===== config.mk =====
export PLATFORM = asap7
export DESIGN_NAME = uart_tx
export DESIGN_NICKNAME = d
export VERILOG_FILES = /design/src/rtl/uart_pkg.sv /design/src/rtl/uart_baud_counter.sv /design/src/rtl/uart_tx.sv
export SDC_FILE = /design/constraint.sdc
export NUM_CORES = 1
export LEC_CHECK = 0
export CAP_MARGIN = 20
export CORE_UTILIZATION = 60
export CORNER = WC
export CTS_CLUSTER_DIAMETER = 40
export CTS_CLUSTER_SIZE = 30
export DETAILED_ROUTE_END_ITERATION = 16
export DONT_BUFFER_PORTS = 1
export PLACE_DENSITY = 0.79
export SKIP_CTS_REPAIR_TIMING = 1
export SYNTH_ARGS = -nofsm -noshare
export SYNTH_HDL_FRONTEND = slang
export SYNTH_SLANG_ARGS = --single-unit

===== constraint.sdc =====
# times in ps, capacitances in fF
create_clock -name i_clk -period 550 [get_ports i_clk]
set_clock_uncertainty 5 [all_clocks]
set_input_delay 0 -clock i_clk [delete_from_list [all_inputs] [get_ports i_clk]]
set_output_delay 0 -clock i_clk [all_outputs]
set_load 1 [all_outputs]

===== src/rtl/uart_pkg.sv =====
// uart_pkg: shared UART definitions.
//   tx_states_t    : transmitter FSM encoding
//   MaxDataLength  : widest supported data word (parity helper input width)
//   cycles_per_bit : system clock cycles per line bit (integer division)
//   parity_bit     : even/odd parity of a data word (zero-extended to MaxDataLength)
package uart_pkg;

    typedef enum logic [2:0] {
        IDLE   = 3'd0,
        START  = 3'd1,
        DATA   = 3'd2,
        PARITY = 3'd3,
        STOP   = 3'd4
    } tx_states_t;

    localparam int MaxDataLength = 9;

    function automatic int cycles_per_bit(input int freq, input int baud);
        return freq / baud;
    endfunction

    // Zero-extension of narrower words does not change the XOR reduction.
    function automatic logic parity_bit(input logic [MaxDataLength-1:0] data, input logic even);
        logic result;
        if (even) begin
            result = ^data;
        end else begin
            result = ~^data;
        end
        return result;
    endfunction

endpackage


===== src/rtl/uart_baud_counter.sv =====
// uart_baud_counter: counts system clock cycles within one line bit.
//   i_clk      : system clock
//   i_rst      : asynchronous, active-high reset
//   i_clear    : synchronous clear of the cycle counter
//   o_bit_tick : high on the last cycle of each bit (counter == CyclesPerBit-1)
module uart_baud_counter #(
    parameter int CyclesPerBit = 434
) (
    input  logic i_clk,
    input  logic i_rst,
    input  logic i_clear,
    output logic o_bit_tick
);

    localparam int CntW = (CyclesPerBit > 1) ? $clog2(CyclesPerBit) : 1;
    localparam logic [CntW-1:0] LastCnt = CntW'(CyclesPerBit - 1);

    logic [CntW-1:0] r_cnt;

    assign o_bit_tick = (r_cnt == LastCnt);

    // Cycle counter: wraps to zero after the last cycle of a bit or on clear.
    always_ff @(posedge i_clk or posedge i_rst) begin
        if (i_rst) begin
            r_cnt <= {CntW{1'b0}};
        end else if (i_clear || o_bit_tick) begin
            r_cnt <= {CntW{1'b0}};
        end else begin
            r_cnt <= r_cnt + CntW'(1);
        end
    end

endmodule


===== src/rtl/uart_tx.sv =====
// uart_tx: UART transmitter fed by a first-word-fall-through TX FIFO.
// Frame: start bit (0), DataLength data bits LSB first, optional parity, stop (1).
// Build option: define UART_TX_TWO_STOP_EN for a two-bit stop period.
//   i_clk             : system clock (single domain)
//   i_rst             : asynchronous, active-high reset (aborts any frame)
//   i_tx_data         : FIFO head word, valid while i_tx_fifo_empty=0
//   i_tx_fifo_empty   : FIFO empty flag
//   o_tx_fifo_read_en : one-cycle pop strobe; head word captured on that edge
//   o_tx              : registered serial line, idle high
//   o_tx_busy         : high from frame start until the end of the last stop bit
//   o_tx_done         : one-cycle pulse on the final cycle of each stop period
module uart_tx
    import uart_pkg::*;
#(
    parameter int   DataLength      = 8,
    parameter int   SystemClockFreq = 50_000_000,
    parameter int   BaudRate        = 115200,
    parameter logic Parity          = 1'b0,
    parameter logic ParityEven      = 1'b0
) (
    input  logic                  i_clk,
    input  logic                  i_rst,
    input  logic [DataLength-1:0] i_tx_data,
    input  logic                  i_tx_fifo_empty,
    output logic                  o_tx_fifo_read_en,
    output logic                  o_tx,
    output logic                  o_tx_busy,
    output logic                  o_tx_done
);

    localparam int CyclesPerBit = cycles_per_bit(SystemClockFreq, BaudRate);
    localparam int BitCntW      = $clog2(DataLength);
    localparam logic [BitCntW-1:0] LastBit = BitCntW'(DataLength - 1);

    tx_states_t              r_state;
    tx_states_t              w_next_state;
    logic [DataLength-1:0]   r_shift;
    logic [DataLength-1:0]   w_shift_next;
    logic [BitCntW-1:0]      r_bit_cnt;
    logic [BitCntW-1:0]      w_bit_cnt_next;
    logic                    r_parity;
    logic                    r_tx;
    logic                    w_tx_next;
    logic                    w_bit_tick;
    logic                    w_stop_last;
    logic                    w_stop_tick;
    logic                    w_pop;
    logic                    w_clear;

    // Counter is held at zero while idle and restarted on every pop so the
    // start bit gets a full bit period.
    assign w_clear = w_pop || (r_state == IDLE);

    uart_baud_counter #(
        .CyclesPerBit (CyclesPerBit)
    ) u_baud_counter (
        .i_clk      (i_clk),
        .i_rst      (i_rst),
        .i_clear    (w_clear),
        .o_bit_tick (w_bit_tick)
    );

`ifdef UART_TX_TWO_STOP_EN
    logic r_stop_cnt;

    // Stop-bit counter: 0 during the first stop bit, 1 during the second.
    always_ff @(posedge i_clk or posedge i_rst) begin
        if (i_rst) begin
            r_stop_cnt <= 1'b0;
        end else if (w_pop) begin
            r_stop_cnt <= 1'b0;
        end else if ((r_state == STOP) && w_bit_tick) begin
            r_stop_cnt <= ~r_stop_cnt;
        end else begin
            r_stop_cnt <= r_stop_cnt;
        end
    end

    assign w_stop_last = r_stop_cnt;
`else
    assign w_stop_last = 1'b1;
`endif

    // Final cycle of the stop period: done, optional back-to-back pop, exit.
    assign w_stop_tick = (r_state == STOP) && w_bit_tick && w_stop_last;

    // Pop gated by reset so nothing is consumed while the block is held in reset.
    assign w_pop = !i_rst && !i_tx_fifo_empty && ((r_state == IDLE) || w_stop_tick);

    assign o_tx_fifo_read_en = w_pop;
    assign o_tx_done         = w_stop_tick;
    assign o_tx_busy         = (r_state != IDLE);
    assign o_tx              = r_tx;

    // Next-state, shift register, bit counter and next line value.
    always_comb begin
        w_next_state   = r_state;
        w_shift_next   = r_shift;
        w_bit_cnt_next = r_bit_cnt;
        w_tx_next      = r_tx;
        case (r_state)
            IDLE: begin
                w_tx_next = 1'b1;
            end
            START: begin
                if (w_bit_tick) begin
                    w_next_state   = DATA;
                    w_bit_cnt_next = {BitCntW{1'b0}};
                    w_tx_next      = r_shift[0];
                end else begin
                    w_next_state = START;
                end
            end
            DATA: begin
                if (w_bit_tick) begin
                    // Bit 0 of the post-shift word is the next line value.
                    w_shift_next = {1'b0, r_shift[DataLength-1:1]};
                    if (r_bit_cnt == LastBit) begin
                        w_next_state = Parity ? PARITY : STOP;
                        w_tx_next    = Parity ? r_parity : 1'b1;
                    end else begin
                        w_bit_cnt_next = r_bit_cnt + BitCntW'(1);
                        w_tx_next      = r_shift[1];
                    end
                end else begin
                    w_next_state = DATA;
                end
            end
            PARITY: begin
                if (w_bit_tick) begin
                    w_next_state = STOP;
                    w_tx_next    = 1'b1;
                end else begin
                    w_next_state = PARITY;
                end
            end
            STOP: begin
                if (w_stop_tick) begin
                    w_next_state = IDLE;
                end else begin
                    w_next_state = STOP;
                end
                w_tx_next = 1'b1;
            end
            default: begin
                w_next_state = IDLE;
                w_tx_next    = 1'b1;
            end
        endcase
        // A pop overrides: capture the head word and start the frame on this edge.
        if (w_pop) begin
            w_next_state   = START;
            w_shift_next   = i_tx_data;
            w_bit_cnt_next = {BitCntW{1'b0}};
            w_tx_next      = 1'b0;
        end else begin
            w_next_state = w_next_state;
        end
    end

    // Frame state registers; reset returns the line high immediately.
    always_ff @(posedge i_clk or posedge i_rst) begin
        if (i_rst) begin
            r_state   <= IDLE;
            r_shift   <= {DataLength{1'b0}};
            r_bit_cnt <= {BitCntW{1'b0}};
            r_parity  <= 1'b0;
            r_tx      <= 1'b1;
        end else begin
            r_state   <= w_next_state;
            r_shift   <= w_shift_next;
            r_bit_cnt <= w_bit_cnt_next;
            r_tx      <= w_tx_next;
            if (w_pop) begin
                r_parity <= parity_bit(MaxDataLength'(i_tx_data), ParityEven);
            end else begin
                r_parity <= r_parity;
            end
        end
    end

endmodule


===== asap7_excerpts/config.mk =====
# Excerpt of asap7/config.mk
# The design's config.mk overrides what is set with ?=.
export DONT_USE_CELLS          = *x1p*_ASAP7* *xp*_ASAP7*
export DONT_USE_CELLS          += SDF* ICG*
export IO_PLACER_H             ?= M4
export IO_PLACER_V             ?= M5
export MIN_ROUTING_LAYER       ?= M2
export MIN_CLK_ROUTING_LAYER   ?= M4
export MAX_ROUTING_LAYER       ?= M7

===== asap7_excerpts/tech.lef =====
# Excerpt of asap7/lef/asap7_tech_1x_201209.lef
LAYER M1
  TYPE ROUTING ;
  DIRECTION VERTICAL ;
  PITCH 0.036 ;
  WIDTH 0.018 ;
END M1
LAYER M2
  TYPE ROUTING ;
  DIRECTION HORIZONTAL ;
  WIDTH 0.018 ;
  PITCH 0.045 0.036 ;
END M2
LAYER M3
  TYPE ROUTING ;
  DIRECTION VERTICAL ;
  PITCH 0.036 ;
  WIDTH 0.018 ;
END M3
LAYER M4
  TYPE ROUTING ;
  DIRECTION HORIZONTAL ;
  PITCH 0.048 ;
  WIDTH 0.024 ;
END M4
LAYER M5
  TYPE ROUTING ;
  DIRECTION VERTICAL ;
  PITCH 0.048 ;
  WIDTH 0.024 ;
END M5
LAYER M6
  TYPE ROUTING ;
  DIRECTION HORIZONTAL ;
  PITCH 0.064 ;
  WIDTH 0.032 ;
END M6
LAYER M7
  TYPE ROUTING ;
  DIRECTION VERTICAL ;
  PITCH 0.064 ;
  WIDTH 0.032 ;
  TYPE ROUTING ;
  DIRECTION VERTICAL ;
END M7
# Excerpt of asap7/lef/asap7sc7p5t_28_R_1x_220121a.lef
SITE asap7sc7p5t
  CLASS CORE ;
  SIZE 0.054 BY 0.270 ;
END asap7sc7p5t

===== asap7_excerpts/setRC.tcl =====
# Excerpt of asap7/setRC.tcl
# Resistance in kohm and capacitance in fF, per um of wire. Final timing uses extracted values instead.
set_layer_rc -layer M2 -resistance 4.62311E-02 -capacitance 1.84542E-01
set_layer_rc -layer M3 -resistance 3.63251E-02 -capacitance 1.53955E-01
set_layer_rc -layer M4 -resistance 2.03083E-02 -capacitance 1.89434E-01
set_layer_rc -layer M5 -resistance 1.93005E-02 -capacitance 1.71593E-01
set_layer_rc -layer M6 -resistance 1.18619E-02 -capacitance 1.76146E-01
set_layer_rc -layer M7 -resistance 1.25311E-02 -capacitance 1.47030E-01
set_wire_rc -signal -resistance 3.23151E-02 -capacitance 1.73323E-01
set_wire_rc -clock -resistance 5.13971E-02 -capacitance 1.44549E-01

===== asap7_excerpts/cells.lib =====
/* An excerpt, not the whole library; the values are those that the flow read. Cells: for some kinds
   of gate, the type with the most instances after synthesis (run 1). It also covers part of the
   worst setup path after synthesis (run 1). Some of that path's arcs have their delay table, in
   full. Of an arc's conditions, only those that set its delay on the path are kept. All files have
   the units and conditions of the first. Everything else is left out. */
/* asap7/lib/NLDM/asap7sc7p5t_AO_RVT_SS_nldm_211120.lib.gz */
library (asap7sc7p5t_AO_RVT_SS_nldm_211120) {
  delay_model : table_lookup;
  capacitive_load_unit (1,ff);
  leakage_power_unit : "1pW";
  time_unit : "1ps";
  voltage_unit : "1V";
  input_threshold_pct_fall : 50;
  input_threshold_pct_rise : 50;
  nom_temperature : 100;
  nom_voltage : 0.63;
  output_threshold_pct_fall : 50;
  output_threshold_pct_rise : 50;
  slew_lower_threshold_pct_fall : 10;
  slew_lower_threshold_pct_rise : 10;
  slew_upper_threshold_pct_fall : 90;
  slew_upper_threshold_pct_rise : 90;
  operating_conditions (PVT_0P63V_100C) {
    process : 1;
    temperature : 100;
    voltage : 0.63;
  }
  lu_table_template (delay_template_7x7_x1) {
    variable_1 : input_net_transition;
    variable_2 : total_output_net_capacitance;
  }
  cell (AO21x2_ASAP7_75t_R) {
    area : 0.10206;
    pin (Y) {
      direction : output;
      function : "(A1 * A2) + (B)";
      timing () {
        related_pin : "B";
        timing_sense : positive_unate;
        timing_type : combinational;
        when : "(!A1 * A2)";
        cell_rise (delay_template_7x7_x1) {
          index_1 ("5, 10, 20, 40, 80, 160, 320");
          index_2 ("1.44, 2.88, 5.76, 11.52, 23.04, 46.08, 92.16");
          values ( \
            "22.1918, 27.3728, 36.9322, 55.5655, 92.5565, 166.349, 313.865", \
            "24.0494, 29.1886, 38.7344, 57.4128, 94.4022, 168.219, 315.714", \
            "27.6767, 32.8423, 42.4477, 61.111, 98.126, 171.934, 319.459", \
            "34.3185, 39.5038, 49.1006, 67.7856, 104.816, 178.659, 326.168", \
            "43.6878, 49.0631, 58.7324, 77.4608, 114.496, 188.282, 335.818", \
            "56.7503, 62.4705, 72.2913, 90.956, 128.126, 201.948, 349.334", \
            "74.1093, 80.5104, 90.7741, 109.527, 146.493, 220.4, 368.491" \
          );
        }
      }
    }
    pin (A1) {
      direction : input;
      capacitance : 0.514953;
      rise_capacitance : 0.514953;
      fall_capacitance : 0.508024;
    }
    pin (A2) {
      direction : input;
      capacitance : 0.529686;
      rise_capacitance : 0.529686;
      fall_capacitance : 0.529582;
    }
    pin (B) {
      direction : input;
      capacitance : 0.530288;
      rise_capacitance : 0.526534;
      fall_capacitance : 0.530288;
    }
  }
}
/* asap7/lib/NLDM/asap7sc7p5t_INVBUF_RVT_SS_nldm_220122.lib.gz */
library (asap7sc7p5t_INVBUF_RVT_SS_nldm_211120) {
  cell (INVx1_ASAP7_75t_R) {
    area : 0.04374;
    leakage_power () {
      value : 707.158;
    }
    pin (Y) {
      direction : output;
      function : "!A";
    }
    pin (A) {
      direction : input;
      capacitance : 0.578766;
      rise_capacitance : 0.578766;
      fall_capacitance : 0.578112;
    }
  }
}
/* asap7/lib/NLDM/asap7sc7p5t_OA_RVT_SS_nldm_211120.lib.gz */
library (asap7sc7p5t_OA_RVT_SS_nldm_211120) {
  lu_table_template (delay_template_7x7_x1) {
    variable_1 : input_net_transition;
    variable_2 : total_output_net_capacitance;
  }
  cell (OAI21x1_ASAP7_75t_R) {
    area : 0.11664;
    pin (Y) {
      direction : output;
      function : "(!A1 * !A2) + (!B)";
      timing () {
        related_pin : "A1";
        timing_sense : negative_unate;
        timing_type : combinational;
        cell_rise (delay_template_7x7_x1) {
          index_1 ("5, 10, 20, 40, 80, 160, 320");
          index_2 ("0.72, 1.44, 2.88, 5.76, 11.52, 23.04, 46.08");
          values ( \
            "15.1121, 19.7883, 28.9971, 47.2945, 83.7666, 156.639, 302.286", \
            "16.5229, 21.1769, 30.4519, 48.7132, 85.1922, 158.079, 303.734", \
            "19.5484, 24.2141, 33.5061, 51.8059, 88.3018, 161.168, 306.681", \
            "24.8917, 30.4295, 39.6214, 58.0573, 94.6198, 167.424, 312.977", \
            "31.8561, 39.0261, 51.4414, 71.398, 107.616, 180.421, 324.972", \
            "40.9658, 50.5657, 66.8712, 93.0214, 134.208, 206.731, 351.596", \
            "53.2179, 65.57, 86.8311, 121.583, 175.307, 259.489, 403.246" \
          );
        }
      }
    }
    pin (A1) {
      direction : input;
      capacitance : 1.02824;
      rise_capacitance : 1.02824;
      fall_capacitance : 1.01848;
    }
    pin (A2) {
      direction : input;
      capacitance : 0.874367;
      rise_capacitance : 0.874367;
      fall_capacitance : 0.872499;
    }
    pin (B) {
      direction : input;
      capacitance : 1.16756;
      rise_capacitance : 1.16664;
      fall_capacitance : 1.16756;
    }
  }
}
/* asap7/lib/NLDM/asap7sc7p5t_SEQ_RVT_SS_nldm_220123.lib */
library (asap7sc7p5t_SEQ_RVT_SS_nldm_220123) {
  cell (DFFASRHQNx1_ASAP7_75t_R) {
    area : 0.37908;
    leakage_power () {
      value : 4004.39;
    }
    pin (QN) {
      direction : output;
      function : "IQN";
    }
    pin (CLK) {
      direction : input;
      capacitance : 0.433982;
      rise_capacitance : 0.433982;
      fall_capacitance : 0.433396;
    }
    pin (D) {
      direction : input;
      capacitance : 0.527811;
      rise_capacitance : 0.527811;
      fall_capacitance : 0.521693;
    }
    pin (RESETN) {
      direction : input;
      capacitance : 0.704025;
      rise_capacitance : 0.704025;
      fall_capacitance : 0.701066;
    }
    pin (SETN) {
      direction : input;
      capacitance : 1.02641;
      rise_capacitance : 1.02641;
      fall_capacitance : 1.0259;
    }
    ff (IQN,IQNN) {
      clear : "!SETN";
      clocked_on : "CLK";
      next_state : "!D";
      preset : "!RESETN";
    }
  }
}
/* asap7/lib/NLDM/asap7sc7p5t_SIMPLE_RVT_SS_nldm_211120.lib.gz */
library (asap7sc7p5t_SIMPLE_RVT_SS_nldm_211120) {
  cell (AND3x1_ASAP7_75t_R) {
    area : 0.08748;
    leakage_power () {
      value : 1507.8;
    }
    pin (Y) {
      direction : output;
      function : "(A * B * C)";
    }
    pin (A) {
      direction : input;
      capacitance : 0.548668;
      rise_capacitance : 0.547046;
      fall_capacitance : 0.548668;
    }
    pin (B) {
      direction : input;
      capacitance : 0.511133;
      rise_capacitance : 0.511133;
      fall_capacitance : 0.501984;
    }
    pin (C) {
      direction : input;
      capacitance : 0.510343;
      rise_capacitance : 0.510343;
      fall_capacitance : 0.499426;
    }
  }
}

## Word level (Yosys, flattened, before mapping)

Index checks and enable logic that the tools add are counted.

- Input bits: 11
- Output and inout bits: 4
- Memories: 0
- Register bits: 24
- ROM bits: 0
- Word-level logic and storage cells: 58
- Memory bits (writable): 0
- Latch bits: 0

- $add $sub $neg: 2
- Equal/unequal tests: 12
- Shift-type cells: 0
- Reductions and logical operators: 17
- Divide/modulo/power cells: 0
- Mux-type cells: 22
- Bitwise operators: 0
- Multiply operators: 0
- Magnitude comparators: 0

Operators with widths:

| operator | count |
|---|---|
| $mux 3 | 9 |
| $mux 8 | 3 |
| $pmux 3 s5 | 1 |
| $add 9x1->9 const B | 1 |
| $eq 9x9->1 const B | 1 |
| $mux 9 | 1 |
| $ne 3x2->1 const B | 3 |
| $eq 3x2->1 const B | 2 |
| $eq 3x3->1 const B | 2 |
| $pmux 3 s2 | 1 |
| $reduce_bool 3->1 | 2 |
| $mux 1 | 5 |
| $ne 4x4->1 const B | 1 |
| $reduce_and 2->1 | 2 |
| $reduce_and 4->1 | 1 |
| $reduce_bool 2->1 | 2 |
| $add 3x1->3 const B | 1 |
| $eq 3x1->1 const B | 1 |
| $logic_and 1x1->1 | 3 |
| $logic_not 3->1 | 1 |
| $logic_or 1x1->1 | 3 |
| $ne 3x3->1 const B | 1 |
| $pmux 1 s3 | 1 |
| $reduce_and 3->1 | 1 |
| 3 further kinds | 4 |

## Depth between registers and ports, before layout

Gate-level depths: netlist (run 1).

- Depth in word-level cells: 7
- Mapped depth: 7
- Gate-level depth less buffers: 5

## By module

From an unflattened synthesis (run 1), not the netlist that was laid out.

- Cell total of the unflattened synthesis: 139
- Area, all modules: 20.164 um2

By module, submodules not included:

| module | cells an instance | sequential area each (um2) | area an instance (um2) | instances |
|---|---|---|---|---|
| uart_tx | 95 | 5.686 | 13.486 | 1 |
| uart_baud_counter | 44 | 3.412 | 6.678 | 1 |

## Worst setup path after synthesis (run 1)

No wires, ideal clock.

- Path type: flip-flop to flip-flop
- From: reg u_baud_counter.r_cnt[5]
- To: reg r_shift[1]
- Path slack: 139.7 ps
- Data arrival time: 371.4 ps
- Cell stages (with the launch flop): 7
- Setup time: 33.9 ps
- Path buffers: 1
- Data required time: 511.1 ps
- Clock period less this slack: 410.3 ps
- Path through: DFFASRHQNx1 > OR2x2 > OR5x1 > OAI21x1 > BUFx6f > AO22x1 > AO21x2

- Longest elaborated chain between the ends: 6
- Elaborated cells on any way between the ends: 8
- Those cells by class: eq/ne: 1; mux: 1; reduce/logical: 6

Ends and longest elaborated chain:

| item | RTL line | source |
|---|---|---|
| start: declaration | uart_baud_counter.sv:18 | `logic [CntW-1:0] r_cnt;` |
| start signal: assignment | uart_baud_counter.sv:25 | `r_cnt <= {CntW{1'b0}};` |
| start signal: assignment | uart_baud_counter.sv:27 | `r_cnt <= {CntW{1'b0}};` |
| start signal: assignment | uart_baud_counter.sv:29 | `r_cnt <= r_cnt + CntW'(1);` |
| $eq 9x9->1 * | uart_baud_counter.sv:20 | `assign o_bit_tick = (r_cnt == LastCnt);` |
| $logic_and 1x1->1 * | uart_tx.sv:85 | `assign w_stop_tick = (r_state == STOP) && w_bit_tick && w_stop_last;` |
| $logic_or 1x1->1 * | uart_tx.sv:88 | `assign w_pop = !i_rst && !i_tx_fifo_empty && ((r_state == IDLE) \|\| w_stop_tick);` |
| $logic_and 1x1->1 * | uart_tx.sv:88 |  |
| net o_tx_fifo_read_en | uart_tx.sv:25 | `output logic o_tx_fifo_read_en,` |
| $reduce_bool 2->1 (no source line) | - |  |
| $reduce_and 2->1 (no source line) | - |  |
| end signal: assignment | uart_tx.sv:165 | `r_shift <= {DataLength{1'b0}};` |
| end signal: assignment | uart_tx.sv:171 | `r_shift <= w_shift_next;` |
| end: declaration | uart_tx.sv:37 | `logic [DataLength-1:0] r_shift;` |

The timed path passes the listed nets; every way through them passes the cells marked *.
A chain may end at the register's enable or synchronous reset.

## Worst setup path in the final report (run 1)

Same ends and word-level chain as after synthesis.

## Cells and area after synthesis (run 1), for the excerpt's cell types

Cells by type:

| cell type | count | area of all instances (um2) |
|---|---|---|
| DFFASRHQNx1 | 24 | 9.098 |
| INVx1 | 20 | 0.875 |
| AND3x1 | 14 | 1.225 |
| AO21x2 | 6 | 0.612 |
| OAI21x1 | 4 | 0.467 |
| types not in the excerpt (28) | 73 | 7.742 |
| total | 141 | 20.018 |

## Worst setup path after synthesis (run 1), arc by arc

No wires, ideal clock.

- Path type: flip-flop to flip-flop
- Clock arrival at the launching flip-flop: 0.0 ps

Arc by arc:

| cell type | pins | edge in and out | slew at the input (ps) | load (fF) | cell delay (ps) | output arrival (ps) |
|---|---|---|---|---|---|---|
| DFFASRHQNx1 | CLK -> QN | rise -> fall | 0.0 | 3.31 | 105.1 | 105.1 |
| OR2x2 | B -> Y | fall -> fall | 64.2 | 0.47 | 47.4 | 152.6 |
| OR5x1 | E -> Y | fall -> fall | 14.4 | 1.53 | 80.5 | 233.0 |
| OAI21x1 | A1 -> Y | fall -> rise | 35.6 | 2.63 | 36.7 | 269.7 |
| BUFx6f | A -> Y | rise -> rise | 52.1 | 7.95 | 41.8 | 311.6 |
| AO22x1 | A2 -> Y | rise -> rise | 26.0 | 0.53 | 36.3 | 347.8 |
| AO21x2 | B -> Y | rise -> rise | 17.6 | 0.53 | 23.5 | 371.4 |

- Data arrival time: 371.4 ps
- Data required time: 511.1 ps
- Path slack: 139.7 ps

==> impl_metrics.sql, run 1 <==
INSERT INTO impl_metrics (metric_group, metric, value, unit) VALUES
('worst_setup_path', 'end_kind', 'register', ''),
('synth', 'synth_top_cell_area_share', '45.4', '%'),
('synth', 'netlist_top_cells_area', 'DFFASRHQNx1_ASAP7_75t_R 45%, AND3x1_ASAP7_75t_R 6.1%, NAND2x1_ASAP7_75t_R 4.8%', ''),
('cts', 'max-clock-path-buffers', '2', ''),
('synth', 'post-synth-top-area-cell', 'DFFASRHQNx1_ASAP7_75t_R', ''),
('cts', 'cts-root-buf', 'BUFx2_ASAP7_75t_R', ''),
('cts', 'clock-sinks', '24', ''),
('grt', 'grt_first_pass_wirelength', '559', 'microns'),
('floorplanning', 'die_h', '7.78', 'microns'),
('cells_and_area', 'final_area', '24.8', 'sq um'),
('worst_setup_path', 'ff2ff_setup_slack', '26', 'ps'),
('floorplanning', 'die_area', '60.5', 'sq um'),
('floorplanning', 'floorplan.die.width', '7.78', 'microns'),
('worst_setup_path', 'timing.critical_path.to', 'r_shift[1]$_DFFE_PP0P_', ''),
('timing', 'minimum_clock_period_after_layout', '524', 'ps'),
('worst_setup_path', 'start_kind', 'register', ''),
('timing', 'finalCritPeriodShare', '95.3', '%'),
('cts', 'htree_num_levels', '1', ''),
('timing', 'fin_hold_ws', '0.944', 'ps'),
('cts', 'cts_tree', 'built', ''),
('synth', 'fraction_of_the_yosys_area_taken_by_sequential_cells', '45.4', '%'),
('routing', 'detailroute.wirelength.m4', '26', 'microns'),
('cells_and_area', 'final_util', '76.3', '%'),
('timing', 'rel_slew_slack', '44.8', '%'),
('timing', 'slew_violations', '0', ''),
('routing', 'routed_wire_length_per_instance', '1.52', 'microns'),
('worst_hold_path', 'type_of_the_worst_min_delay_path', 'in2reg', ''),
('cells_and_area', 'fillerInstances', '164', ''),
('place', 'port-buffer-count', '0', ''),
('synth', 'gate_count_post_synth', '141', ''),
('routing', 'drt-total-wl', '369', 'microns'),
('cts', 'clock_pin_transition_on_the_worst_setup_and_hold_timing_paths', '65', 'ps'),
('worst_setup_path', 'path_max_fanout', '14', ''),
('run_status', 'status', 'complete, no violations', ''),
('floorplanning', 'floorplan.initialDensity', '61.7', '%'),
('worst_setup_path', 'worst_r2r_startpoint', 'u_baud_counter.r_cnt[5]$_DFF_PP0_', ''),
('cells_and_area', 'layoutNonFillerInstCount', '242', ''),
('timing', 'timing.fmax', '1910', 'MHz'),
('timing', 'report.final.hold_viol_count', '0', ''),
('cells_and_area', 'layout.nets', '212', ''),
('cells_and_area', 'antennaDiodeCount', '0', ''),
('synth', 'synth-main-ff-cell', 'DFFASRHQNx1_ASAP7_75t_R', ''),
('grt', 'global_route.usage.total', '7.24', '%'),
('place', 'dp_cells', '206', ''),
('place', 'gp_routability_congestion', '0.518', ''),
('cells_and_area', 'synthesis_to_finish_area_growth', '23.7', '%'),
('place', 'post_dp_cell_area', '22.1', 'sq um'),
('timing', 'setup_viol', '0', ''),
('routing', 'drt_drc_violations_left', '0', ''),
('cts', 'clock_latency_at_the_later_pin_of_the_worst_skew_pair', '74', 'ps'),
('synth', 'synth_area_per_cell', '0.142', 'sq um'),
('worst_setup_path', 'worst_r2r_endpoint', 'r_shift[1]$_DFFE_PP0P_', ''),
('power_and_ir_drop', 'powerDensity', '4970', 'nW/um^2'),
('grt', 'first_global_vias', '1284', ''),
('synth', 'post_synth_instance_area', '20.0', 'sq um'),
('routing', 'route.vias.total', '1494', ''),
('worst_setup_path', 'reg2regPathDepth', '7', ''),
('worst_setup_path', 'arrival', '576', 'ps'),
('synth', 'synthesis.yosys.warnings', '1', ''),
('timing', 'setup_tns', '0', 'ps'),
('routing', 'viasPerCell', '6.17', ''),
('floorplanning', 'top_level_ports', '15', ''),
('job', 'max-cap-violations', '0', ''),
('grt', 'grt_start_max_net_pins', '16', ''),
('routing', 'wl_m2', '126', 'microns'),
('timing', 'rsz_0062_raised_after_global_routing', 'no', ''),
('power_and_ir_drop', 'cellLeakagePower', '241', 'nW'),
('synth', 'synth_seq_cells', '24', ''),
('power_and_ir_drop', 'vdd_drop_max', '4.48', 'mV'),
('place', 'dp_hpwl', '263', 'microns'),
('routing', 'final_antenna_net_count', '0', '');
routing by layer:
layer | vias up | GRT usage [%] | share of wire (%)
M7 | - | 0 | 0
M4 | 12 | 1.47 | 7.0
M6 | 0 | 0 | 0
M2 | 818 | 15.7 | 34
M5 | 0 | 2.40 | 3.3
M3 | 80 | 15.8 | 55
M1 | 584 | - | -
state kept, by name, indices dropped and copies added (netlist names):
signal,count
r_state,3
o_tx,1
u_baud_counter.r_cnt,9
r_shift,8
r_bit_cnt,3
layout by cell type, fill, tap and decap left out, drive strengths merged:
master and count:
AND2 7, AND3 15, AND4 2, AND5 1, AO21 13, AO22 6
AO221 2, AO32 1, AOI21 1, BUF 38, DFFASRHQN 24, INV 21
NAND2 11, NOR2 6, NOR3 1, OA21 2, OA211 1, OA31 2
OAI21 4, OR2 4, OR3 5, OR4 3, OR5 4, TIEHI 24
XNOR2 1, XOR2 1
logic make-up (layout without fill, tap and decap cells):
group / Yosys count / in the layout / synth area share [%]
simple gates: 59 / 59 / 27.8
compound gates: 32 / 32 / 18.8
flops: 24 / 24 / 45.4
buf+inv: 23 / 59 / 6.05
xor+xnor: 2 / 2 / 1.68
other cells: 1 / 24 / 0.218
final cells by class:
class | instances | area (sq um) | area share [%]
clock buffer | 3 | 0.219 | 0.883
clock inverter | 1 | 0.0729 | 0.294
inverter | 20 | 0.875 | 3.53
multi-input combinational | 93 | 9.67 | 39.0
sequential | 24 | 9.10 | 36.7
tap | 42 | 1.22 | 4.95
tie | 24 | 1.05 | 4.24
timing repair buffer | 35 | 2.55 | 10.3
cell usage after synthesis, types with 2 or more instances:
cell type and count:
NAND2x1_ASAP7_75t_R 11, DFFASRHQNx1_ASAP7_75t_R 24, AO21x2_ASAP7_75t_R 6, OA21x2_ASAP7_75t_R 2, AO22x1_ASAP7_75t_R 6, NOR2x1_ASAP7_75t_R 5, OR2x2_ASAP7_75t_R 3, OR4x1_ASAP7_75t_R 2
INVx1_ASAP7_75t_R 20, OR5x1_ASAP7_75t_R 4, AO21x1_ASAP7_75t_R 7, AND2x2_ASAP7_75t_R 7, AND4x1_ASAP7_75t_R 2, OA31x2_ASAP7_75t_R 2, OAI21x1_ASAP7_75t_R 4, AND3x1_ASAP7_75t_R 14
AO221x1_ASAP7_75t_R 2, OR3x1_ASAP7_75t_R 5
where the power goes:
group          switching, W  total (W)  internal [W]  leakage (nW)
combinational     0.0000192  0.0000457     0.0000263           186
sequential        0.0000102  0.0000600     0.0000498          51.3
clock             0.0000123  0.0000174    0.00000508          3.89
total             0.0000417   0.000123     0.0000812           241
stage by stage:
| step | setup slack (ps) | power, W |
|---|---|---|
| final | 26.0 | 0.000123 |
| after CTS | 74.4 | 0.000114 |
| after global routing | 7.82 | 0.000128 |
| after floorplan | 140 | 0.0000929 |
| after detailed placement | 79.7 | 0.0000975 |
| after global placement | 86.8 | 0.0000969 |
worst max-delay path, stage by stage, from the launching register on:
cell and delay, ps:
DFFASRHQNx1_ASAP7_75t_R 130, OR2x2_ASAP7_75t_R 49, OR5x1_ASAP7_75t_R 82, OAI21x1_ASAP7_75t_R 92
AO22x1_ASAP7_75t_R 70, BUFx2_ASAP7_75t_R 29, AO21x2_ASAP7_75t_R 22, BUFx2_ASAP7_75t_R 25
how the worst min path moves through the flow:
| stage | start | cells past startpoint | slack [ps] | endpoint |
|---|---|---|---|---|
| final | i_rst | 3 | 0.9 | r_state[0]$_DFFE_PP0P_ |
| after global placement | i_tx_data[0] | 2 | 6 | r_shift[0]$_DFFE_PP0P_ |
| after global routing | i_rst | 3 | 2 | r_state[0]$_DFFE_PP0P_ |
| after floorplan | i_tx_data[0] | 2 | 4 | r_shift[0]$_DFFE_PP0P_ |
| after detailed placement | i_tx_data[0] | 2 | 6 | r_shift[0]$_DFFE_PP0P_ |
| after CTS | i_tx_data[7] | 2 | -87 | r_shift[7]$_DFFE_PP0P_ |
Note: power is estimated with default switching activity, not from simulation.
==> run 2, diff against run 1 <==
--- a/config.mk
+++ b/config.mk
@@ -8,6 +8,7 @@
 export CAP_MARGIN = 20
 export CORE_UTILIZATION = 60
 export CORNER = WC
+export CTS_BUF_LIST = BUFx8_ASAP7_75t_R
 export CTS_CLUSTER_DIAMETER = 40
 export CTS_CLUSTER_SIZE = 30
 export DETAILED_ROUTE_END_ITERATION = 16
==> impl_metrics.sql, run 2 (synthesis results as in run 1) <==
INSERT INTO impl_metrics (metric_group, metric, value, unit) VALUES
('place', 'dp_hpwl', '263', 'microns'),
('floorplanning', 'top_level_ports', '15', ''),
('cts', 'cts_tree', 'built', ''),
('worst_setup_path', 'ff2ff_setup_slack', '58', 'ps'),
('timing', 'minimum_clock_period_after_layout', '492', 'ps'),
('timing', 'fin_hold_ws', '8.28', 'ps'),
('floorplanning', 'floorplan.die.width', '7.78', 'microns'),
('routing', 'drt-initial-drc-count', '28', ''),
('cells_and_area', 'antennaDiodeCount', '0', ''),
('routing', 'drt-total-wl', '361', 'microns'),
('worst_setup_path', 'reg2regPathDepth', '6', ''),
('worst_hold_path', 'type_of_the_worst_min_delay_path', 'in2reg', ''),
('job', 'max-cap-violations', '0', ''),
('routing', 'final_antenna_net_count', '0', ''),
('routing', 'number_of_detailed_route_iterations_in_the_first_pass', '2', ''),
('grt', 'first_global_vias', '1298', ''),
('power_and_ir_drop', 'power.share.switching', '31.5', '%'),
('cts', 'htree_num_levels', '1', ''),
('cells_and_area', 'largest_reg_flops', '9', ''),
('power_and_ir_drop', 'cellLeakagePower', '239', 'nW'),
('place', 'port-buffer-count', '0', ''),
('timing', 'slew_violations', '0', ''),
('power_and_ir_drop', 'power.switching', '0.0000405', 'W'),
('worst_setup_path', 'worst_r2r_startpoint', 'u_baud_counter.r_cnt[5]$_DFF_PP0_', ''),
('power_and_ir_drop', 'comb_power_share', '31.4', '%'),
('worst_setup_path', 'worst_r2r_endpoint', 'r_shift[3]$_DFFE_PP0P_', ''),
('timing', 'setup_ws', '58.3', 'ps'),
('cells_and_area', 'synthesis_to_finish_area_growth', '22.3', '%'),
('cells_and_area', 'biggestRegsByFlops', 'u_baud_counter.r_cnt: 9 flops, r_shift: 8 flops', ''),
('worst_hold_path', 'hold_path.startpoint', 'i_tx_fifo_empty', ''),
('power_and_ir_drop', 'powerDensity', '5240', 'nW/um^2'),
('worst_setup_path', 'path_max_fanout', '14', ''),
('timing', 'setup_tns', '0', 'ps'),
('power_and_ir_drop', 'clockPowerShare', '21.5', '%'),
('cts', 'clock_pin_transition_on_the_worst_setup_and_hold_timing_paths', '25', 'ps'),
('routing', 'routed_wire_length_per_instance', '1.54', 'microns'),
('worst_setup_path', 'worstPathCellList', 'OR2x2, OR5x1, OAI21x1, AO22x1, BUFx2, AO21x2', ''),
('floorplanning', 'die_h', '7.78', 'microns'),
('worst_hold_path', 'hold-path-cell-count', '4', ''),
('cells_and_area', 'register_with_the_highest_flop_count', 'u_baud_counter.r_cnt', ''),
('worst_setup_path', 'critical-path-max-stage-delay', '117', 'ps'),
('worst_setup_path', 'slowest_stage_cell_cp', 'DFFASRHQNx1_ASAP7_75t_R', ''),
('routing', 'route.vias.total', '1466', ''),
('run_status', 'status', 'complete, no violations', ''),
('cts', 'cts-root-buf', 'BUFx8_ASAP7_75t_R', ''),
('routing', 'viasPerCell', '6.26', ''),
('floorplanning', 'design.core.area', '32.5', 'sq um'),
('cts', 'cts_buffers', '3', ''),
('place', 'gp_routability_congestion', '0.518', ''),
('power_and_ir_drop', 'internal_power', '0.0000877', 'W'),
('timing', 'finalCritPeriodShare', '89.4', '%'),
('timing', 'rel_slew_slack', '45.4', '%'),
('grt', 'grt_first_pass_wirelength', '566', 'microns'),
('cts', 'clock_latency_at_the_later_pin_of_the_worst_skew_pair', '65', 'ps'),
('worst_hold_path', 'timing.hold.worst_endpoint', 'r_bit_cnt[2]$_DFFE_PP0P_', ''),
('timing', 'worst-slew-pin-transition', '175', 'ps'),
('worst_setup_path', 'timing.critical_path.required', '584', 'ps'),
('cells_and_area', 'final_common_cell', 'BUFx2_ASAP7_75t_R', ''),
('power_and_ir_drop', 'vdd_drop_max', '4.90', 'mV'),
('timing', 'setup_viol', '0', ''),
('timing', 'report.final.hold_viol_count', '0', ''),
('grt', 'sum_of_overflow_across_all_layers_after_global_routing', '0', ''),
('grt', 'grt_start_max_net_pins', '16', ''),
('worst_setup_path', 'arrival', '526', 'ps'),
('grt', 'global_route.usage.total', '7.30', '%'),
('timing', 'timing.fmax', '2030', 'MHz'),
('cells_and_area', 'post_route_cells_drive_above_1_share', '29.7', '%'),
('power_and_ir_drop', 'sequential_power_share', '47.1', '%'),
('cts', 'max-clock-path-buffers', '2', ''),
('worst_setup_path', 'start_kind', 'register', ''),
('place', 'preCtsSetupSlack', '79.7', 'ps'),
('cells_and_area', 'fillerInstances', '169', ''),
('routing', 'drt_drc_violations_left', '0', ''),
('floorplanning', 'die_area', '60.5', 'sq um'),
('cells_and_area', 'layout.nets', '204', ''),
('cts', 'clock-sinks', '24', ''),
('worst_setup_path', 'critPathKind', 'reg2reg', ''),
('cells_and_area', 'mostFrequentLayoutCells', '27 x BUFx2_ASAP7_75t_R, 24 x DFFASRHQNx1_ASAP7_75t_R, 24 x TIEHIx1_ASAP7_75t_R', ''),
('floorplanning', 'placement_rows', '21', ''),
('timing', 'rsz_0062_raised_after_global_routing', 'no', ''),
('worst_setup_path', 'end_kind', 'register', ''),
('floorplanning', 'floorplan.initialDensity', '61.7', '%');
run 2: changes by cell type in the layout (fill, tap and decap cells not counted), sizes merged:
cell / previous run / this run
BUF: 38 / 30
run 2: worst max-delay path by stage:
stage / from / end / slack [ps] / cells after the start
floorplan: u_baud_counter.r_cnt[5]$_DFF_PP0_ / r_shift[1]$_DFFE_PP0P_ / 140 / 6
global placement: u_baud_counter.r_cnt[5]$_DFF_PP0_ / r_shift[1]$_DFFE_PP0P_ / 87 / 5
detailed placement: u_baud_counter.r_cnt[5]$_DFF_PP0_ / r_shift[1]$_DFFE_PP0P_ / 80 / 5
CTS: u_baud_counter.r_cnt[5]$_DFF_PP0_ / r_shift[1]$_DFFE_PP0P_ / 78 / 5
global route: u_baud_counter.r_cnt[5]$_DFF_PP0_ / r_shift[3]$_DFFE_PP0P_ / 38 / 6
finish: u_baud_counter.r_cnt[5]$_DFF_PP0_ / r_shift[3]$_DFFE_PP0P_ / 58 / 6
run 2: area by class of cell:
type | count | area [sq um] | area share (%)
multi-input cells | 93 | 9.67 | 39.5
flip-flops and latches | 24 | 9.10 | 37.2
clock inverters | 1 | 0.0729 | 0.298
well taps | 42 | 1.22 | 5.00
inverters | 20 | 0.875 | 3.57
repair buffers | 27 | 1.97 | 8.04
clock buffers | 3 | 0.525 | 2.14
tie cells | 24 | 1.05 | 4.29
run 2: power by group through the flow:
stage               registers (W)  logic [W]  clock network [W]
CTS                     0.0000603  0.0000367          0.0000281
global route            0.0000612  0.0000426          0.0000293
finish                  0.0000604  0.0000403          0.0000277
floorplan               0.0000597  0.0000332                  0
detailed placement      0.0000611  0.0000364                  0
global placement        0.0000611  0.0000358                  0
run 2: metal layers:
layer	global-route usage (%)	routed length, microns	vias up	part of all wire [%]
M7	0	0	-	0
M6	0	0	0	0
M5	2.18	12	0	3.3
M4	1.68	24	15	6.6
M3	16.2	198	90	55
M2	15.5	126	793	35
M1	-	-	568	-
run 2: worst max-delay path: cells and delay by family, from the launching register on:
kind | cells | cell delay [ps]
flops | 1 | 117
simple gates | 2 | 131
buf+inv | 1 | 29
compound gates | 3 | 183
run 2: stage by stage:
step | utilization [%] | power, W | instances | area (sq um)
2_1_floorplan | - | 0.0000929 | 164 | 21.0
3_3_place_gp | 68.2 | 0.0000969 | 206 | 22.1
3_5_place_dp | 68.2 | 0.0000975 | 206 | 22.1
4_1_cts | 70.0 | 0.000125 | 210 | 22.7
5_1_grt | 75.4 | 0.000133 | 234 | 24.5
6_report | 75.4 | 0.000128 | 234 | 24.5
==> run 3, diff against run 2 <==
--- a/config.mk
+++ b/config.mk
@@ -6,14 +6,14 @@
 export NUM_CORES = 1
 export LEC_CHECK = 0
 export CAP_MARGIN = 20
-export CORE_UTILIZATION = 60
+export CORE_UTILIZATION = 45
 export CORNER = WC
 export CTS_BUF_LIST = BUFx8_ASAP7_75t_R
 export CTS_CLUSTER_DIAMETER = 40
 export CTS_CLUSTER_SIZE = 30
 export DETAILED_ROUTE_END_ITERATION = 16
 export DONT_BUFFER_PORTS = 1
-export PLACE_DENSITY = 0.79
+export PLACE_DENSITY = 0.63
 export SKIP_CTS_REPAIR_TIMING = 1
 export SYNTH_ARGS = -nofsm -noshare
 export SYNTH_HDL_FRONTEND = slang
==> impl_metrics.sql, run 3 (synthesis results as in run 1) <==
INSERT INTO impl_metrics (metric_group, metric, value, unit) VALUES
('cts', 'clock_pin_transition_on_the_worst_setup_and_hold_timing_paths', '25', 'ps'),
('cells_and_area', 'post_route_cells_drive_above_1_share', '28.2', '%'),
('run_status', 'violated_checks', 'hold timing', ''),
('cts', 'cts-root-buf', 'BUFx8_ASAP7_75t_R', ''),
('power_and_ir_drop', 'vdd_drop_max', '1.65', 'mV'),
('floorplanning', 'top_level_ports', '15', ''),
('cells_and_area', 'antennaDiodeCount', '0', ''),
('floorplanning', 'die_h', '8.67', 'microns'),
('cells_and_area', 'largest_reg_flops', '9', ''),
('floorplanning', 'floorplan.die.width', '8.67', 'microns'),
('timing', 'setup_tns', '0', 'ps'),
('timing', 'finalCritPeriodShare', '89.9', '%'),
('worst_setup_path', 'start_kind', 'register', ''),
('timing', 'report.final.hold_viol_count', '4', ''),
('routing', 'drt-initial-drc-count', '14', ''),
('grt', 'grt_first_pass_wirelength', '573', 'microns'),
('cells_and_area', 'mostFrequentLayoutCells', '24 x DFFASRHQNx1_ASAP7_75t_R, 24 x TIEHIx1_ASAP7_75t_R, 23 x BUFx2_ASAP7_75t_R', ''),
('floorplanning', 'die_area', '75.2', 'sq um'),
('worst_setup_path', 'arrival', '528', 'ps'),
('place', 'gp_routability_congestion', '0.487', ''),
('cells_and_area', 'layout.nets', '200', ''),
('cells_and_area', 'fillerInstances', '230', ''),
('cts', 'clock_latency_at_the_later_pin_of_the_worst_skew_pair', '64', 'ps'),
('timing', 'fin_hold_ws', '-0.124', 'ps'),
('timing', 'rsz_0062_raised_after_global_routing', 'no', ''),
('cells_and_area', 'register_with_the_highest_flop_count', 'u_baud_counter.r_cnt', ''),
('cts', 'max-clock-path-buffers', '2', ''),
('worst_setup_path', 'timing.critical_path.required', '583', 'ps'),
('cells_and_area', 'synthesis_to_finish_area_growth', '22.2', '%'),
('worst_setup_path', 'path_max_fanout', '14', ''),
('routing', 'routed_wire_length_per_instance', '1.52', 'microns'),
('worst_setup_path', 'end_kind', 'register', ''),
('routing', 'drt_drc_violations_left', '0', ''),
('cts', 'cts_tree', 'built', ''),
('grt', 'global_route.usage.total', '5.72', '%'),
('routing', 'detailroute.wirelength.m4', '22', 'microns'),
('timing', 'setup_ws', '55.5', 'ps'),
('worst_setup_path', 'critPathKind', 'reg2reg', ''),
('place', 'port-buffer-count', '0', ''),
('grt', 'grt_start_max_net_pins', '19', ''),
('cells_and_area', 'biggestRegsByFlops', 'u_baud_counter.r_cnt: 9 flops, r_shift: 8 flops', ''),
('cts', 'clock-sinks', '24', ''),
('worst_hold_path', 'type_of_the_worst_min_delay_path', 'in2async', ''),
('cells_and_area', 'final_util', '56.8', '%'),
('power_and_ir_drop', 'powerDensity', '5380', 'nW/um^2'),
('timing', 'rel_slew_slack', '44.7', '%'),
('timing', 'setup_viol', '0', ''),
('cts', 'cts_buffers', '3', ''),
('floorplanning', 'design.core.area', '43.0', 'sq um'),
('routing', 'highest_layer', 'M5', ''),
('grt', 'first_global_vias', '1336', ''),
('cells_and_area', 'register_area', '9.10', 'sq um'),
('grt', 'sum_of_overflow_across_all_layers_after_global_routing', '0', ''),
('floorplanning', 'placement_rows', '24', ''),
('timing', 'timing.fmax', '2020', 'MHz'),
('worst_setup_path', 'slowest_stage_cell_cp', 'DFFASRHQNx1_ASAP7_75t_R', ''),
('timing', 'slew_violations', '0', ''),
('job', 'max-cap-violations', '0', ''),
('timing', 'worst-slew-pin-transition', '177', 'ps'),
('routing', 'drt-total-wl', '359', 'microns'),
('place', 'preCtsSetupSlack', '83.1', 'ps'),
('power_and_ir_drop', 'post-layout-total-power', '0.000132', 'W'),
('floorplanning', 'floorplan.initialDensity', '46.5', '%'),
('power_and_ir_drop', 'cellLeakagePower', '236', 'nW'),
('cts', 'htree_num_levels', '1', ''),
('place', 'dp_hpwl', '264', 'microns'),
('cells_and_area', 'multi_input_area', '9.67', 'sq um'),
('routing', 'route.vias.total', '1478', ''),
('worst_setup_path', 'worstPathCellList', 'OR2x2, OR5x1, OAI21x1, AO22x1, BUFx2, AO21x2', ''),
('timing', 'minimum_clock_period_after_layout', '494', 'ps'),
('routing', 'final_antenna_net_count', '0', ''),
('routing', 'm3_routed_wirelength', '190', 'microns'),
('worst_setup_path', 'critical-path-max-stage-delay', '117', 'ps'),
('routing', 'wl_m2', '131', 'microns'),
('routing', 'viasPerCell', '6.26', ''),
('run_status', 'status', 'finished with violations', ''),
('routing', 'number_of_detailed_route_iterations_in_the_first_pass', '3', '');
## run 3: changes by cell type in the layout (fill, tap and decap cells not counted)
cell,before,now
BUFx8_ASAP7_75t_R,3,4
INVx3_ASAP7_75t_R,1,0
BUFx2_ASAP7_75t_R,27,23
## run 3: power breakdown
group	internal (W)	leakage, nW	total, W	switching (W)
logic	0.0000221	172	0.0000394	0.0000172
registers	0.0000501	51.3	0.0000608	0.0000106
clock network	0.0000193	13.2	0.0000315	0.0000122
## run 3: per-stage QoR
stage	cell area, sq um	instances	hold slack [ps]
floorplan	21.0	164	3.83
global placement	22.2	210	-4.44
detailed placement	22.2	210	-5.73
CTS	22.9	214	-80.7
global route	24.5	236	0.402
finish	24.5	236	-0.124
## run 3: per-layer routing
metal,up-vias,GRT usage [%]
M7,-,0
M4,17,1.40
M6,0,0
M1,560,-
M3,76,11.8
M2,825,12.3
M5,0,2.38
## run 3: cell type report
class,count,area share (%)
flip-flops and latches,24,37.2
inverters,20,3.58
well taps,48,5.72
repair buffers,23,6.85
clock buffers,4,2.86
multi-input cells,93,39.5
tie cells,24,4.29
## run 3: final timing paths
kind                                              startpoint                                end  depth (start not counted)  slack (ps)
setup reg to reg           u_baud_counter.r_cnt[5]$_DFF_PP0_             r_shift[4]$_DFFE_PP0P_                          6          56
hold / removal                                         i_rst  u_baud_counter.r_cnt[4]$_DFF_PP0_                          4        -0.1
max in group asynchronous                              i_rst                   o_tx$_DFFE_PP1P_                          4         449
hold reg to reg                             o_tx$_DFFE_PP1P_                   o_tx$_DFFE_PP1P_                          3         103
setup / recovery           u_baud_counter.r_cnt[5]$_DFF_PP0_             r_shift[4]$_DFFE_PP0P_                          6          56
min in group i_clk                              i_tx_data[0]             r_shift[0]$_DFFE_PP0P_                          5          10
## run 3: critical path: cells and delay by family (launching register included)
family	cells	cell delay, ps
compound gates	3	185
flops	1	117
simple gates	2	131
buf+inv	1	29
